`src/rtl/mc_pkg.sv`:
```
// Shared definitions for the microcode sequencer slice.
// Contents: opcode encodings of the control-word ROM, sequencer state type,
// and the step addresses the SHR loop branch jumps to.
package mc_pkg;

  localparam logic [3:0] OP_LDX  = 4'd0;
  localparam logic [3:0] OP_LDY  = 4'd1;
  localparam logic [3:0] OP_ADD  = 4'd2;
  localparam logic [3:0] OP_SHR  = 4'd3;
  localparam logic [3:0] OP_HALT = 4'd4;

  localparam logic [3:0] STEP_LOOP = 4'd2;
  localparam logic [3:0] STEP_HALT = 4'd4;

  typedef enum logic [1:0] {
    IDLE,
    RUN,
    DONE
  } state_t;

  // Opcodes above HALT have no defined action and terminate the run with err.
  function automatic logic is_undef_op(input logic [3:0] op);
    return (op > OP_HALT);
  endfunction

endpackage

```
`src/rtl/mc_mul_datapath.sv`:
```
// X/Y/Z shift-add multiply datapath driven by one-hot enables from the sequencer.
// Ports:
//   clk, rst          clock, asynchronous active-high reset
//   i_ld_x            X <= zero-extended i_val, Y <= 0, Z <= 0
//   i_ld_y            Y <= i_val
//   i_add             Z <= Z + X when Y[0] is set
//   i_shr             X <= X << 1, Y <= Y >> 1
//   i_val             ROM operand
//   o_z               accumulator
//   o_y_next_zero     Y >> 1 is zero (loop exit condition for the current SHR)
module mc_mul_datapath #(
  parameter int unsigned DATA_W = 4,
  parameter int unsigned ACC_W  = 8
) (
  input  logic              clk,
  input  logic              rst,
  input  logic              i_ld_x,
  input  logic              i_ld_y,
  input  logic              i_add,
  input  logic              i_shr,
  input  logic [DATA_W-1:0] i_val,
  output logic [ACC_W-1:0]  o_z,
  output logic              o_y_next_zero
);

  logic [ACC_W-1:0]  r_x;
  logic [DATA_W-1:0] r_y;
  logic [ACC_W-1:0]  r_z;

  always_ff @(posedge clk or posedge rst) begin
    if (rst) begin
      r_x <= '0;
      r_y <= '0;
      r_z <= '0;
    end else if (i_ld_x) begin
      r_x <= ACC_W'(i_val);
      r_y <= '0;
      r_z <= '0;
    end else if (i_ld_y) begin
      r_y <= i_val;
    end else if (i_add) begin
      if (r_y[0]) r_z <= r_z + r_x;
    end else if (i_shr) begin
      r_x <= r_x << 1;
      r_y <= r_y >> 1;
    end
  end

  assign o_z           = r_z;
  assign o_y_next_zero = ((r_y >> 1) == '0);

endmodule

```
`src/rtl/microcode_sequencer.sv`:
```
// Microcode sequencer: addresses the combinational control-word ROM with the
// step counter, decodes the returned op into datapath enables, handles the
// SHR loop branch and the start/busy/done/err handshake. Computes Z = X*Y.
// Ports:
//   clk, rst   clock, asynchronous active-high reset
//   start      run request, sampled only in IDLE
//   count      ROM step address
//   op_in      ROM opcode for the current step
//   val_in     ROM operand for the current step
//   busy       high while running
//   done       one-cycle pulse when result is valid
//   err        undefined opcode executed; cleared on the next accepted start
//   result     product, updated on halt
module microcode_sequencer
  import mc_pkg::*;
#(
  parameter int unsigned DATA_W = 4,
  parameter int unsigned ACC_W  = 8
) (
  input  logic              clk,
  input  logic              rst,
  input  logic              start,
  output logic [3:0]        count,
  input  logic [3:0]        op_in,
  input  logic [DATA_W-1:0] val_in,
  output logic              busy,
  output logic              done,
  output logic              err,
  output logic [ACC_W-1:0]  result
);

  state_t           r_state;
  state_t           w_state_next;
  logic [3:0]       r_count;
  logic             r_err;
  logic [ACC_W-1:0] r_result;

  logic             w_run;
  logic             w_ld_x;
  logic             w_ld_y;
  logic             w_add;
  logic             w_shr;
  logic             w_halt;
  logic             w_undef;
  logic             w_y_next_zero;
  logic [ACC_W-1:0] w_z;

  // State register
  always_ff @(posedge clk or posedge rst) begin
    if (rst) r_state <= IDLE;
    else     r_state <= w_state_next;
  end

  // Next-state logic
  always_comb begin
    w_state_next = r_state;
    case (r_state)
      IDLE:    if (start) w_state_next = RUN;
      RUN:     if (w_halt || w_undef) w_state_next = DONE;
      DONE:    w_state_next = IDLE;
      default: w_state_next = IDLE;
    endcase
  end

  // Output / decode logic
  always_comb begin
    w_run   = (r_state == RUN);
    busy    = w_run;
    done    = (r_state == DONE);
    w_ld_x  = w_run && (op_in == OP_LDX);
    w_ld_y  = w_run && (op_in == OP_LDY);
    w_add   = w_run && (op_in == OP_ADD);
    w_shr   = w_run && (op_in == OP_SHR);
    w_halt  = w_run && (op_in == OP_HALT);
    w_undef = w_run && is_undef_op(op_in);
  end

  // Step counter: SHR either re-enters the add/shift loop or falls to halt.
  always_ff @(posedge clk or posedge rst) begin
    if (rst) begin
      r_count <= '0;
    end else if (w_run) begin
      if (w_ld_x || w_ld_y || w_add) r_count <= r_count + 4'd1;
      else if (w_shr)                r_count <= w_y_next_zero ? STEP_HALT : STEP_LOOP;
      else                           r_count <= '0;
    end else begin
      r_count <= '0;
    end
  end

  always_ff @(posedge clk or posedge rst) begin
    if (rst) begin
      r_err    <= 1'b0;
      r_result <= '0;
    end else begin
      if ((r_state == IDLE) && start) r_err <= 1'b0;
      else if (w_undef)               r_err <= 1'b1;
      if (w_halt) r_result <= w_z;
    end
  end

  mc_mul_datapath #(
    .DATA_W(DATA_W),
    .ACC_W (ACC_W)
  ) u_datapath (
    .clk          (clk),
    .rst          (rst),
    .i_ld_x       (w_ld_x),
    .i_ld_y       (w_ld_y),
    .i_add        (w_add),
    .i_shr        (w_shr),
    .i_val        (val_in),
    .o_z          (w_z),
    .o_y_next_zero(w_y_next_zero)
  );

  assign count  = r_count;
  assign err    = r_err;
  assign result = r_result;

endmodule

```
`config.mk`:
```
export PLATFORM = asap7
export DESIGN_NAME = microcode_sequencer
export DESIGN_NICKNAME = d
export VERILOG_FILES = /design/src/rtl/mc_pkg.sv /design/src/rtl/mc_mul_datapath.sv /design/src/rtl/microcode_sequencer.sv
export SDC_FILE = /design/constraint.sdc
export NUM_CORES = 1
export LEC_CHECK = 0
export BUFFER_PORTS_ARGS = -buffer_cell BUFx2_ASAP7_75t_R
export CAP_MARGIN = 15
export CORE_MARGIN = 2
export CORE_UTILIZATION = 30
export CORNER = TC
export CTS_CLUSTER_SIZE = 16
export DETAILED_ROUTE_END_ITERATION = 10
export GPL_TIMING_DRIVEN = 0
export MAX_ROUTING_LAYER = M5
export PLACE_DENSITY_LB_ADDON = 0.2
export SYNTH_ARGS = -nofsm -noshare
export SYNTH_HDL_FRONTEND = slang
export SYNTH_SLANG_ARGS = --single-unit
```
`constraint.sdc`:
```
# times in ps, capacitances in fF
create_clock -name clk -period 300 [get_ports clk]
set_clock_uncertainty 20 [all_clocks]
set_input_delay 15 -clock clk [delete_from_list [all_inputs] [get_ports clk]]
set_output_delay 15 -clock clk [all_outputs]
set_load 1 [all_outputs]
```
Word level (Yosys, flattened, before mapping)
Cells that the tools add are included.
W data, S select, Z words.
{"block": "word_totals", "elab_cells": 64, "latchBits": 0, "ramBits": 0, "ff_bits": 35, "output_inout_bits": 15, "mem_bits_ro": 0, "memories": 0}
{"block": "op_classes", "n_div": 0, "multipliers": 0, "bitwise": 0, "reduce_logical": 22, "eq_ne": 11, "n_shift": 0, "add_sub_neg": 2, "n_lt_le_gt_ge": 1, "mux": 21}
{"op": "$mux W8", "count": 8}
{"op": "$mux W4", "count": 6}
{"op": "$add A8 B8 Y8", "count": 1}
{"op": "$eq A4 B2 Y1 const B", "count": 2}
{"op": "$logic_not A4 Y1", "count": 2}
{"op": "$reduce_bool A2 Y1", "count": 4}
{"op": "$logic_and A1 B1 Y1", "count": 7}
{"op": "$mux W3", "count": 2}
{"op": "$ne A2 B2 Y1 const B", "count": 3}
{"op": "$reduce_and A3 Y1", "count": 2}
{"op": "$add A4 B1 Y4 const B", "count": 1}
{"op": "$eq A4 B1 Y1 const B", "count": 1}
{"op": "$eq A4 B3 Y1 const B", "count": 1}
{"op": "$gt A4 B3 Y1 const B", "count": 1}
{"op": "$mux W2", "count": 2}
{"op": "$pmux W2 S2", "count": 1}
{"op": "$reduce_and A2 Y1", "count": 2}
{"op": "$logic_or A1 B1 Y1", "count": 3}
{"op": "$ne A3 B3 Y1 const B", "count": 1}
{"op": "$reduce_bool A3 Y1", "count": 1}
{"op": "$eq A2 B1 Y1 const B", "count": 1}
{"op": "$eq A2 B2 Y1 const B", "count": 1}
{"op": "$logic_not A2 Y1", "count": 1}
{"op": "$mux W1", "count": 2}
{"op": "$ne A2 B1 Y1 const B", "count": 1}

Longest topological paths before layout
Gate-level depths: netlist of run 1.
{"block": "depth", "word_depth": 6, "depth_mapped": 8, "ltp_nobuf": 7}

Hierarchy
From an unflattened synthesis of run 1, not the netlist that was laid out.
{"block": "hier_totals", "hier_cells": 235, "area_unflattened_um2": 32.338}
{"mod": "mc_mul_datapath", "area_per_inst_um2": 20.879, "instances": 1, "cells_each": 151, "seq_area_each_um2": 7.582}
{"mod": "microcode_sequencer", "area_per_inst_um2": 11.460, "instances": 1, "cells_each": 84, "seq_area_each_um2": 5.686}

Worst setup path after synthesis of run 1
OpenSTA, ideal clock, no wires.
{"block": "synth_timing", "path_type": "reg-to-reg", "from": "reg u_datapath.r_z[0], in the netlist u_datapath.o_z[0]", "to": "reg u_datapath.r_z[6], in the netlist u_datapath.o_z[6]", "arrival_ps": 274.4, "period_less_slack_ps": 303.1, "path_buffers": 0, "path_slack_ps": -3.1, "path_stages_with_launch": 8, "path_cell_list": "DFFASRHQNx1 -> NOR2x1 -> FAx1 -> OAI21x1 -> AO221x1 -> AND3x1 -> OA211x2 -> AO221x1"}
{"block": "synth_between", "elab_chain_len": 5}
{"element": "start: declaration", "line": "mc_mul_datapath.sv:28", "rtl": "logic [ACC_W-1:0] r_z;"}
{"element": "start signal: assignment", "line": "mc_mul_datapath.sv:42", "rtl": "if (r_y[0]) r_z <= r_z + r_x;"}
{"element": "$add A8 B8 Y8", "line": "mc_mul_datapath.sv:42"}
{"element": "$mux W8", "line": "mc_mul_datapath.sv:42"}
{"element": "$mux W8", "line": "mc_mul_datapath.sv:41", "rtl": "end else if (i_add) begin"}
{"element": "$mux W8", "line": "mc_mul_datapath.sv:39", "rtl": "end else if (i_ld_y) begin"}
{"element": "$mux W8", "line": "mc_mul_datapath.sv:35", "rtl": "end else if (i_ld_x) begin"}
No other way between the ends. The select of a mux whose other input is x is not followed.
A chain may end at the register's enable or synchronous reset.

Final worst setup path of run 1
{"block": "layout_timing", "from": "reg u_datapath.r_x[0]", "to": "reg u_datapath.r_z[6], in the netlist u_datapath.o_z[6]"}
{"block": "layout_between", "elab_chain_len": 5}
{"element": "start: declaration", "line": "mc_mul_datapath.sv:26", "rtl": "logic [ACC_W-1:0] r_x;"}
{"element": "start signal: assignment", "line": "mc_mul_datapath.sv:36", "rtl": "r_x <= ACC_W'(i_val);"}
{"element": "start signal: assignment", "line": "mc_mul_datapath.sv:44", "rtl": "r_x <= r_x << 1;"}
{"element": "$add A8 B8 Y8", "line": "mc_mul_datapath.sv:42"}
{"element": "$mux W8", "line": "mc_mul_datapath.sv:42"}
{"element": "$mux W8", "line": "mc_mul_datapath.sv:41"}
{"element": "$mux W8", "line": "mc_mul_datapath.sv:39"}
{"element": "$mux W8", "line": "mc_mul_datapath.sv:35"}
No other way between the ends. The select of a mux whose other input is x is not followed.

==> results of run 1 <==
-- where the power goes --
group / internal [mW] / leakage, nW / switching (mW)
registers: 0.206 / 5.85 / 0.0305
clock network: 0.0424 / 0.887 / 0.0447
logic: 0.234 / 22.6 / 0.204
total: 0.482 / 29.4 / 0.279
-- worst register-to-register path, stage delays in order (launching register included) --
cell                     delay, ps
DFFASRHQNx1_ASAP7_75t_R         59
BUFx3_ASAP7_75t_R               24
NOR2x2_ASAP7_75t_R              14
FAx1_ASAP7_75t_R                35
OAI21x1_ASAP7_75t_R             22
AO221x1_ASAP7_75t_R             38
AND3x1_ASAP7_75t_R              24
OA211x2_ASAP7_75t_R             32
AO221x1_ASAP7_75t_R             31
-- cell type report --
class / instances / area [µm²] / area share, %
plain buffers: 17 / 1.502 / 3.658
clock buffers: 8 / 0.7873 / 1.918
multi-input cells: 137 / 14.80 / 36.04
repair buffers: 69 / 5.526 / 13.46
tie cells: 35 / 1.531 / 3.729
flip-flops and latches: 35 / 13.27 / 32.32
well taps: 74 / 2.158 / 5.256
inverters: 34 / 1.487 / 3.622
-- layer usage --
metal | wire length (µm) | global-route usage (%) | up-vias | part of all wire [%]
M1 | - | - | 926 | -
M2 | 239 | 7.629 | 1232 | 42
M3 | 257 | 6.472 | 65 | 46
M4 | 55 | 1.974 | 11 | 9.8
M5 | 11 | 0.8578 | 0 | 2.0
M6 | 0 | - | 0 | 0
M7 | 0 | - | - | 0
-- cell families (layout without fill, tap and decap cells) --
family,Yosys count,in the layout,synth area share [%]
AND/OR/NAND/NOR,67,67,19.35
AO/OA/AOI/OAI,59,59,22.40
buffers and inverters,52,128,9.841
flip-flops,35,35,42.64
XOR/XNOR,7,7,3.702
adder cells (fa/ha/maj),4,4,1.921
other,1,35,0.1406
-- per-stage QoR --
| step | setup TNS, ps | setup slack (ps) | std cells |
|---|---|---|---|
| after floorplan | -2.754 | -2.754 | 259 |
| after global placement | -27.15 | -17.50 | 357 |
| after detailed placement | -27.21 | -17.26 | 357 |
| after CTS | -0.3039 | -0.3039 | 398 |
| after global routing | -22.44 | -10.68 | 409 |
| final | -5.446 | -3.089 | 409 |
-- flip-flops by register name, summed over array words and instances, names as in the netlist --
signal and flops:
count 4, u_datapath.r_y 4, r_state 2, err 1, u_datapath.r_x 8, u_datapath.o_z 8
result 8
-- repair_timing --
item,4_1_cts,5_1_grt
hold buffers,24,3
gates resized for setup,1,1
hold endpoints to repair,16,35
cloned,0,0
pin swaps,2,8
setup buffers,9,7
endpoints found under the setup margin,5,6
-- placed cells by master, fill, tap and decap left out, types with 3 or more instances in the layout --
master	n
AND2x2_ASAP7_75t_R	13
AND3x1_ASAP7_75t_R	10
AO21x1_ASAP7_75t_R	11
AO32x1_ASAP7_75t_R	4
AOI21x1_ASAP7_75t_R	3
AOI22x1_ASAP7_75t_R	3
BUFx2_ASAP7_75t_R	66
BUFx3_ASAP7_75t_R	21
DFFASRHQNx1_ASAP7_75t_R	35
INVx1_ASAP7_75t_R	34
MAJx2_ASAP7_75t_R	3
NAND2x1_ASAP7_75t_R	17
NOR2x1_ASAP7_75t_R	8
OA211x2_ASAP7_75t_R	8
OA21x2_ASAP7_75t_R	12
OAI21x1_ASAP7_75t_R	6
OAI22x1_ASAP7_75t_R	7
OR2x2_ASAP7_75t_R	8
OR3x1_ASAP7_75t_R	4
TIEHIx1_ASAP7_75t_R	35
XNOR2x2_ASAP7_75t_R	4
-- worst paths after layout --
check / from / end / slack, ps / cells after the start
setup reg to reg: u_datapath.r_x[0] / u_datapath.o_z[6] / -3 / 8
max in group asynchronous: rst / result[7] / 232 / 5
setup / recovery: u_datapath.r_x[0] / u_datapath.o_z[6] / -3 / 8
hold / removal: rst / count[3] / 3 / 5
min in group clk: op_in[0] / u_datapath.o_z[1] / 8 / 5
hold reg to reg: err / err / 48 / 2
==> impl_metrics.csv, run 1 <==
group,metric,value,unit
timing,max_freq,3299,MHz
synthesis,post_synth_inst_count,225,
cts,tritoncts,"done",
timing,timing.final.max_slew_violations,0,
critical_path,slowest_cell_on_the_critical_path,"DFFASRHQNx1_ASAP7_75t_R",
synthesis,synth.avg_cell_area,0.1383,µm²
route,number_of_optimization_iterations_in_the_first_detailed_route_pass,3,
pwr,worst_supply_voltage_drop_on_vdd,0.006796,V
grt,grt.overflow.total,0,
critical_path,worstSetupEndpointType,"flop",
hold_path,min-delay-path-class,"in2async",
critical_path,crit_fanout,4,
run,timing.max_cap.violations,0,
critical_path,setup.worst_path.start_class,"flop",
status,outcome,"finished, violations left",
critical_path,timing.critical_path.max_delay_family,"compound AO/OA/AOI/OAI gates",
synthesis,yosys_reg_bits,35,
synthesis,async_reset_ff_share,100.0,%
synthesis,most_instantiated_cells_after_synthesis,"DFFASRHQNx1_ASAP7_75t_R, INVx1_ASAP7_75t_R, NAND2x1_ASAP7_75t_R, AND2x2_ASAP7_75t_R, OA21x2_ASAP7_75t_R",
route,first_iter_violations,45,
cts,clock_tree.htree_level_count,2,
timing,period_share,101.0,%
floorplanning,std_cell_rows,37,
cts,clock-sinks,35,
floorplanning,starting_density,30.84,%
floorplanning,coreArea,100.9,µm²
grt,largest_net_degree_at_the_start_of_global_routing,36,
critical_path,critical_path.cell_chain,"BUFx3, NOR2x2, FAx1, OAI21x1, AO221x1, AND3x1, OA211x2, AO221x1",
floorplanning,fp.dieW,14.18,µm
cells_and_area,postLayoutCellArea,41.06,µm²
placement,gp_routability_congestion,0.5835,
grt,first_global_vias,1973,
cells_and_area,layout.core_utilization,40.70,%
placement,placed_cell_area,36.51,µm²
timing,worst_hold_slack,2.822,ps
synthesis,synth.area.top_cells,"DFFASRHQNx1_ASAP7_75t_R, INVx1_ASAP7_75t_R, NAND2x1_ASAP7_75t_R, OA21x2_ASAP7_75t_R, AND2x2_ASAP7_75t_R",
synthesis,ys_seq_area_share,42.64,%
pwr,power.leakage,29.37,nW
cts,numCtsBuffers,5,
critical_path,crit_buf_inv,1,
synthesis,synth_cell_types,34,
timing,final_critical_path_required_period,303.1,ps
synthesis,syn_area,31.11,µm²
timing,max_slew.worst_pin.slew,60.22,ps
route,drtAntennaViolNets,0,
floorplanning,die_area,201.2,µm²
status,failed_checks,"setup timing",
synthesis,yosys.cell_count.top_type,"DFFASRHQNx1_ASAP7_75t_R",
cts,cts-root-buf,"BUFx2_ASAP7_75t_R",
synthesis,yosys_warnings,1,
synthesis,yosysTopAreaCellShare,42.64,%
critical_path,most_used_cell_along_the_critical_path,"AO221x1_ASAP7_75t_R",
placement,buffer_ports.inserted,24,
critical_path,max_stage_delay,59,ps
timing,setup_violations,2,
timing,report.final.hold_viol_count,0,
route,route.vias.total,2234,
placement,detailed_placement_wirelength_estimate,418.7,µm
cells_and_area,finish.net_count,346,
floorplanning,dieHeight,14.18,µm
pwr,power_density,18550,nW/µm²
cts,insertion_delay,52,ps
cells_and_area,syn_to_final_growth,31.96,%
critical_path,worstPathArrival,330,ps
cells_and_area,post_route_cells_drive_above_1_share,43.88,%
timing,timing.max_slew.rel_slack,81.18,%
route,drt-total-wl,564,µm
route,route.detailed.vias_per_inst,5.462,
pwr,power,0.7617,mW
cts,cts_buffer_depth,2,
grt,grt_first_pass_wirelength,913,µm
grt,globalRouteTotalUtil,4.499,%
floorplanning,num_io_pins,26,
route,drt_drc_violations_left,0,
synthesis,synth.largest_area_cell,"DFFASRHQNx1_ASAP7_75t_R",
synthesis,synth-main-ff-cell,"DFFASRHQNx1_ASAP7_75t_R",
route,drt-wirelength-per-cell,1.379,µm
timing,min_setup_slack_post_route,-3.089,ps
cts,worst_setup_hold_path_clk_slew,32,ps
timing,unrepaired_setup_endpoints_after_global_routing,"true",
cells_and_area,antenna_cells_inserted,0,
critical_path,path_class,"reg2reg",
critical_path,cp_data_required_time,327,ps
cells_and_area,fillCellCount,512,
Note: power is estimated with default switching activity, not from simulation.
==> run 2, diff against run 1 <==
--- a/config.mk
+++ b/config.mk
@@ -10,11 +10,12 @@
 export CORE_MARGIN = 2
 export CORE_UTILIZATION = 30
 export CORNER = TC
+export CTS_BUF_LIST = BUFx2_ASAP7_75t_R
 export CTS_CLUSTER_SIZE = 16
 export DETAILED_ROUTE_END_ITERATION = 10
 export GPL_TIMING_DRIVEN = 0
 export MAX_ROUTING_LAYER = M5
-export PLACE_DENSITY_LB_ADDON = 0.2
+export PLACE_DENSITY = 0.58
 export SYNTH_ARGS = -nofsm -noshare
 export SYNTH_HDL_FRONTEND = slang
 export SYNTH_SLANG_ARGS = --single-unit
==> constraint.sdc (replaced) <==
# times in ps, capacitances in fF
create_clock -name clk -period 300 [get_ports clk]
set_clock_uncertainty 20 [all_clocks]
set_input_delay 60 -clock clk [delete_from_list [all_inputs] [get_ports clk]]
set_output_delay 60 -clock clk [all_outputs]
set_load 1 [all_outputs]
==> run 2 against run 1 <==
  * The run still ends with setup timing unresolved
  * Sequential power barely moved
  * Die area did not move
  * Non-clock buffer count fell by 28
  * Fmax rose by 0.52%
  * Sequential cell count did not move
  * Power fell by 4.2%
  * Highest routed layer unchanged
==> impl_metrics.csv, run 2 (synthesis gave the netlist of run 1 again) <==
group,metric,value,unit
grt,grt.overflow.total,0,
cts,insertion_delay,51,ps
cts,cts_buffer_depth,2,
timing,period_share,100.5,%
timing,timing.max_slew.rel_slack,71.12,%
cells_and_area,final_cell_mix,"BUFx2_ASAP7_75t_R, DFFASRHQNx1_ASAP7_75t_R, TIEHIx1_ASAP7_75t_R",
cts,worst_setup_hold_path_clk_slew,32,ps
cells_and_area,multi_input_area,14.80,µm²
route,route.vias.total,2169,
timing,unrepaired_setup_endpoints_after_global_routing,"true",
route,drt-total-wl,557,µm
cts,clock_tree.htree_level_count,2,
cells_and_area,antenna_cells_inserted,0,
cells_and_area,finish.net_count,318,
floorplanning,std_cell_rows,37,
timing,setup_violations,2,
critical_path,path_class,"reg2reg",
placement,detailed_placement_wirelength_estimate,421,µm
grt,grt_first_pass_wirelength,926,µm
timing,timing.final.max_slew_violations,0,
status,failed_checks,"setup timing",
floorplanning,coreArea,100.9,µm²
critical_path,crit_fanout,4,
timing,final_critical_path_required_period,301.5,ps
grt,globalRouteTotalUtil,4.616,%
route,route.detailed.vias_per_inst,5.693,
hold_path,min-delay-path-class,"in2reg",
floorplanning,num_io_pins,26,
timing,max_slew.worst_pin.slew,92.42,ps
critical_path,setup.worst_path.start_class,"flop",
critical_path,worstPathArrival,330,ps
route,drt-wirelength-per-cell,1.462,µm
cts,tritoncts,"done",
floorplanning,die_area,201.2,µm²
cells_and_area,layout.core_utilization,38.39,%
pwr,power,0.7298,mW
pwr,worst_supply_voltage_drop_on_vdd,0.005041,V
grt,largest_net_degree_at_the_start_of_global_routing,36,
pwr,power.leakage,26.96,nW
timing,max_freq,3317,MHz
cts,numCtsBuffers,5,
route,drt_drc_violations_left,0,
timing,report.final.hold_viol_count,0,
cells_and_area,syn_to_final_growth,24.46,%
placement,pre_cts_ws,-28.73,ps
floorplanning,fp.dieW,14.18,µm
critical_path,worstSetupEndpointType,"flop",
route,number_of_optimization_iterations_in_the_first_detailed_route_pass,4,
run,timing.max_cap.violations,0,
pwr,power_density,18850,nW/µm²
cells_and_area,most_common_library_cell_in_the_layout_ignoring_fill_and_taps,"BUFx2_ASAP7_75t_R",
grt,first_global_vias,1974,
placement,buffer_ports.inserted,24,
cts,clock-sinks,35,
cells_and_area,fillCellCount,536,
cts,cts-root-buf,"BUFx2_ASAP7_75t_R",
route,first_iter_violations,66,
cells_and_area,sequential_cell_area,13.27,µm²
route,drtAntennaViolNets,0,
placement,gp_routability_congestion,0.5909,
floorplanning,starting_density,30.84,%
status,outcome,"finished, violations left",
timing,min_setup_slack_post_route,-1.506,ps
critical_path,cp_data_required_time,329,ps
cells_and_area,post_route_cells_drive_above_1_share,38.76,%
floorplanning,dieHeight,14.18,µm
run 2: what timing repair did:
item	in CTS	in global routing
resized for setup	1	2
hold buffers	0	1
setup endpoints to repair	5	4
pin swaps	2	7
setup buffers	10	3
gates cloned	0	0
endpoints found under the hold margin	0	5
run 2: final cells by class:
type	instances	area share, %
Sequential cell	35	34.26
Tap cell	74	5.572
Multi-Input combinational cell	137	38.22
Timing Repair Buffer	40	8.547
Inverter	34	3.840
Clock buffer	6	1.130
Buffer	18	4.179
Tie cell	35	3.953
Clock inverter	2	0.3012
run 2: worst paths after layout:
check,endpoint,from,slack [ps],cells after the start
max reg2reg,u_datapath.o_z[6],u_datapath.r_x[0],-2,8
max,u_datapath.o_z[6],u_datapath.r_x[0],-2,8
min,u_datapath.r_x[3],val_in[3],5,2
max in group asynchronous,result[1],rst,167,4
min in group asynchronous,count[0],rst,18,3
min reg2reg,err,err,48,2
run 2: critical path: stages, from the launching register on:
cell and delay (ps):
DFFASRHQNx1_ASAP7_75t_R 59, BUFx3_ASAP7_75t_R 24, NOR2x2_ASAP7_75t_R 14, FAx1_ASAP7_75t_R 35, OAI21x1_ASAP7_75t_R 23, AO221x1_ASAP7_75t_R 38
AND3x1_ASAP7_75t_R 24, OA211x2_ASAP7_75t_R 32, AO221x1_ASAP7_75t_R 31
run 2: through the flow:
| step | cells | instance area [µm²] | TNS, ps | hold WS [ps] |
|---|---|---|---|---|
| detailed placement | 357 | 36.51 | -156.1 | 49.76 |
| finish | 381 | 38.72 | -1.935 | 5.185 |
| global placement | 357 | 36.51 | -138.6 | 49.71 |
| CTS | 375 | 37.95 | 0 | 3.421 |
| global route | 381 | 38.72 | -15.75 | 0.5581 |
| floorplan | 259 | 32.60 | -2.754 | 46.22 |
run 2: metal layers:
layer | GRT usage [%] | wire (µm) | vias up
M7 | - | 0 | -
M6 | - | 0 | 0
M5 | 0.8578 | 10 | 0
M4 | 1.915 | 55 | 15
M3 | 6.669 | 255 | 90
M2 | 7.907 | 236 | 1195
M1 | - | - | 869
run 2: power breakdown:
| group | switching, mW | leakage, nW | internal [mW] |
|---|---|---|---|
| clock | 0.0458 | 0.512 | 0.0220 |
| combinational | 0.201 | 20.6 | 0.224 |
| sequential | 0.0311 | 5.85 | 0.206 |
==> run 3, diff against run 2 <==
--- a/config.mk
+++ b/config.mk
@@ -18,4 +18,6 @@
 export PLACE_DENSITY = 0.58
 export SYNTH_ARGS = -nofsm -noshare
 export SYNTH_HDL_FRONTEND = slang
+export SYNTH_HIERARCHICAL = 1
+export SYNTH_MINIMUM_KEEP_SIZE = 0
 export SYNTH_SLANG_ARGS = --single-unit
==> run 3 against run 2 <==
  * First-iteration DRC count increased by 17%
  * Synthesized cell count increased by 4.4%
  * The run still ends with setup timing unresolved
  * Largest power group unchanged
  * Via count increased by 5.3%
==> impl_metrics.csv, run 3 <==
group,metric,value,unit
floorplanning,coreArea,103.0,µm²
synthesis,yosys_reg_bits,35,
synthesis,syn_area,32.34,µm²
floorplanning,die_area,206.8,µm²
route,wirelength_m2,263,µm
cells_and_area,syn_to_final_growth,26.06,%
cts,cts_buffer_depth,2,
grt,largest_net_degree_at_the_start_of_global_routing,21,
grt,globalRouteTotalUtil,4.926,%
run,timing.max_cap.violations,0,
route,route.vias.total,2285,
grt,grt_first_pass_wirelength,1.040,mm
critical_path,slowest_cell_on_the_critical_path,"DFFASRHQNx1_ASAP7_75t_R",
synthesis,synth.area.top_cells,"DFFASRHQNx1_ASAP7_75t_R, OA21x2_ASAP7_75t_R, XNOR2x2_ASAP7_75t_R, INVx1_ASAP7_75t_R, AND3x1_ASAP7_75t_R",
cts,clock_tree.htree_level_count,2,
timing,min_setup_slack_post_route,-46.07,ps
critical_path,path_class,"reg2reg",
route,route.detailed.vias_per_inst,5.814,
critical_path,worstPathArrival,361,ps
cells_and_area,final_cell_count_no_fill,393,
critical_path,critical_path.cell_chain,"NOR2x1, AND3x4, BUFx4f, AND3x1, OR4x1, BUFx6f, OR4x1, AO21x1, AND3x1, OAI21x1",
critical_path,cp_data_required_time,315,ps
cells_and_area,post_route_cells_drive_above_1_share,40.44,%
cts,cts-root-buf,"BUFx2_ASAP7_75t_R",
cts,clock-sinks,35,
route,drt_drc_violations_left,0,
timing,timing.final.max_slew_violations,0,
synthesis,yosys_warnings,33,
timing,report.final.hold_viol_count,0,
timing,unrepaired_setup_endpoints_after_global_routing,"true",
status,failed_checks,"setup timing",
pwr,power.leakage,31.20,nW
critical_path,crit_fanout,5,
synthesis,synth.avg_cell_area,0.1376,µm²
cts,worst_setup_hold_path_clk_slew,33,ps
cells_and_area,antenna_cells_inserted,0,
placement,pre_cts_ws,-76.00,ps
synthesis,most_instantiated_cells_after_synthesis,"INVx1_ASAP7_75t_R, DFFASRHQNx1_ASAP7_75t_R, OA21x2_ASAP7_75t_R, AND3x1_ASAP7_75t_R, NOR2x1_ASAP7_75t_R",
floorplanning,dieHeight,14.38,µm
route,number_of_optimization_iterations_in_the_first_detailed_route_pass,2,
cells_and_area,multi_input_area,16.50,µm²
route,drt-total-wl,632,µm
floorplanning,fp.dieW,14.38,µm
cts,cts.hold.buffers_added,0,
timing,max_slew.worst_pin.slew,185.1,ps
synthesis,yosysTopAreaCellShare,41.03,%
floorplanning,starting_density,31.38,%
grt,first_global_vias,2170,
hold_path,min-delay-path-class,"in2reg",
route,route.m4.wl,42,µm
cells_and_area,postLayoutCellArea,40.77,µm²
synthesis,synth-main-ff-cell,"DFFASRHQNx1_ASAP7_75t_R",
timing,period_share,115.4,%
critical_path,max_stage_delay,67,ps
synthesis,synth.largest_area_cell,"DFFASRHQNx1_ASAP7_75t_R",
synthesis,post_synth_inst_count,235,
synthesis,ys_seq_area_share,41.03,%
cts,numCtsBuffers,5,
pwr,worst_supply_voltage_drop_on_vdd,0.005092,V
route,wl_m3,308,µm
synthesis,async_reset_ff_share,100.0,%
placement,placedCellCount,366,
route,drt-wirelength-per-cell,1.608,µm
cts,tritoncts,"done",
cts,insertion_delay,53,ps
cells_and_area,fillCellCount,527,
floorplanning,std_cell_rows,37,
critical_path,setup.worst_path.start_class,"flop",
cells_and_area,final_cell_mix,"BUFx2_ASAP7_75t_R, DFFASRHQNx1_ASAP7_75t_R, TIEHIx1_ASAP7_75t_R",
synthesis,synth_cell_types,34,
cells_and_area,finish.net_count,330,
route,drtAntennaViolNets,0,
synthesis,yosys.cell_count.top_type,"INVx1_ASAP7_75t_R",
status,outcome,"finished, violations left",
placement,gp_routability_congestion,0.5768,
grt,grt.overflow.total,0,
route,first_iter_violations,77,
placement,placed_cell_area,37.98,µm²
placement,buffer_ports.inserted,24,
timing,setup_violations,19,
timing,final_critical_path_required_period,346.1,ps
timing,max_freq,2890,MHz
timing,timing.setup.tns,-407.0,ps
critical_path,worstSetupEndpointType,"flop",
timing,timing.max_slew.rel_slack,42.16,%
floorplanning,num_io_pins,26,
pwr,power_density,17920,nW/µm²
placement,detailed_placement_wirelength_estimate,471.3,µm
cells_and_area,sequential_cell_area,13.27,µm²
-- run 3: cells by family (layout without fill, tap and decap cells) --
| kind of cell | Yosys count | in the layout | synth area share [%] |
|---|---|---|---|
| XOR/XNOR | 11 | 11 | 5.500 |
| buffers and inverters | 49 | 100 | 8.972 |
| AO/OA/AOI/OAI | 61 | 61 | 21.55 |
| other | 2 | 35 | 0.2705 |
| adder cells (fa/ha/maj) | 3 | 3 | 1.443 |
| AND/OR/NAND/NOR | 74 | 74 | 21.24 |
| flip-flops | 35 | 35 | 41.03 |
-- run 3: repair_timing --
| item | in CTS | in global routing |
|---|---|---|
| pin swaps | 17 | 4 |
| resized for setup | 13 | 0 |
| setup buffers | 20 | 0 |
| setup endpoints to repair | 19 | 20 |
-- run 3: final timing paths --
path                             from                end  cells past startpoint  slack (ps)
max                        r_state[0]  u_datapath/o_z[7]                     10         -46
min                         val_in[0]  u_datapath/r_x[0]                      2           5
max reg2reg                r_state[0]  u_datapath/o_z[7]                     10         -46
min reg2reg                 result[0]          result[0]                      2          50
max in group asynchronous         rst  u_datapath/o_z[6]                      2         195
min in group asynchronous         rst           count[1]                      2          17
-- run 3: where the power goes --
| part | switching (mW) | internal, mW |
|---|---|---|
| sequential | 0.0421 | 0.209 |
| clock | 0.0455 | 0.0243 |
| combinational | 0.192 | 0.217 |
-- run 3: metal layers --
layer | track usage, % | vias up | part of all wire [%]
M7 | - | - | 0
M6 | - | 0 | 0
M5 | 0.9401 | 0 | 2.8
M4 | 1.501 | 25 | 6.6
M3 | 7.516 | 81 | 49
M2 | 8.443 | 1267 | 42
M1 | - | 912 | -
-- run 3: through the flow --
step	util, %	total power, mW	hold WS (ps)
after detailed placement	36.86	0.6458	47.67
after global routing	39.56	0.7632	1.681
after CTS	39.56	0.7360	3.059
final	39.56	0.7305	5.413
after floorplan	-	0.5871	43.84
after global placement	36.86	0.6437	46.98
-- run 3: area by class of cell --
class | instances | share of cell area [%]
repair buffers | 44 | 9.371
clock inverters | 1 | 0.1431
flip-flops and latches | 35 | 32.55
plain buffers | 11 | 3.076
clock buffers | 7 | 1.252
inverters | 37 | 4.077
well taps | 74 | 5.293
tie cells | 35 | 3.755
multi-input cells | 149 | 40.49
-- run 3: worst max-delay path, delay by kind of cell, from the launching register on --
kind / cells / cell delay, ps
DFF: 1 / 67
AOI/OAI and AO/OA: 2 / 31
and+or+nand+nor: 6 / 168
buffers and inverters: 2 / 42
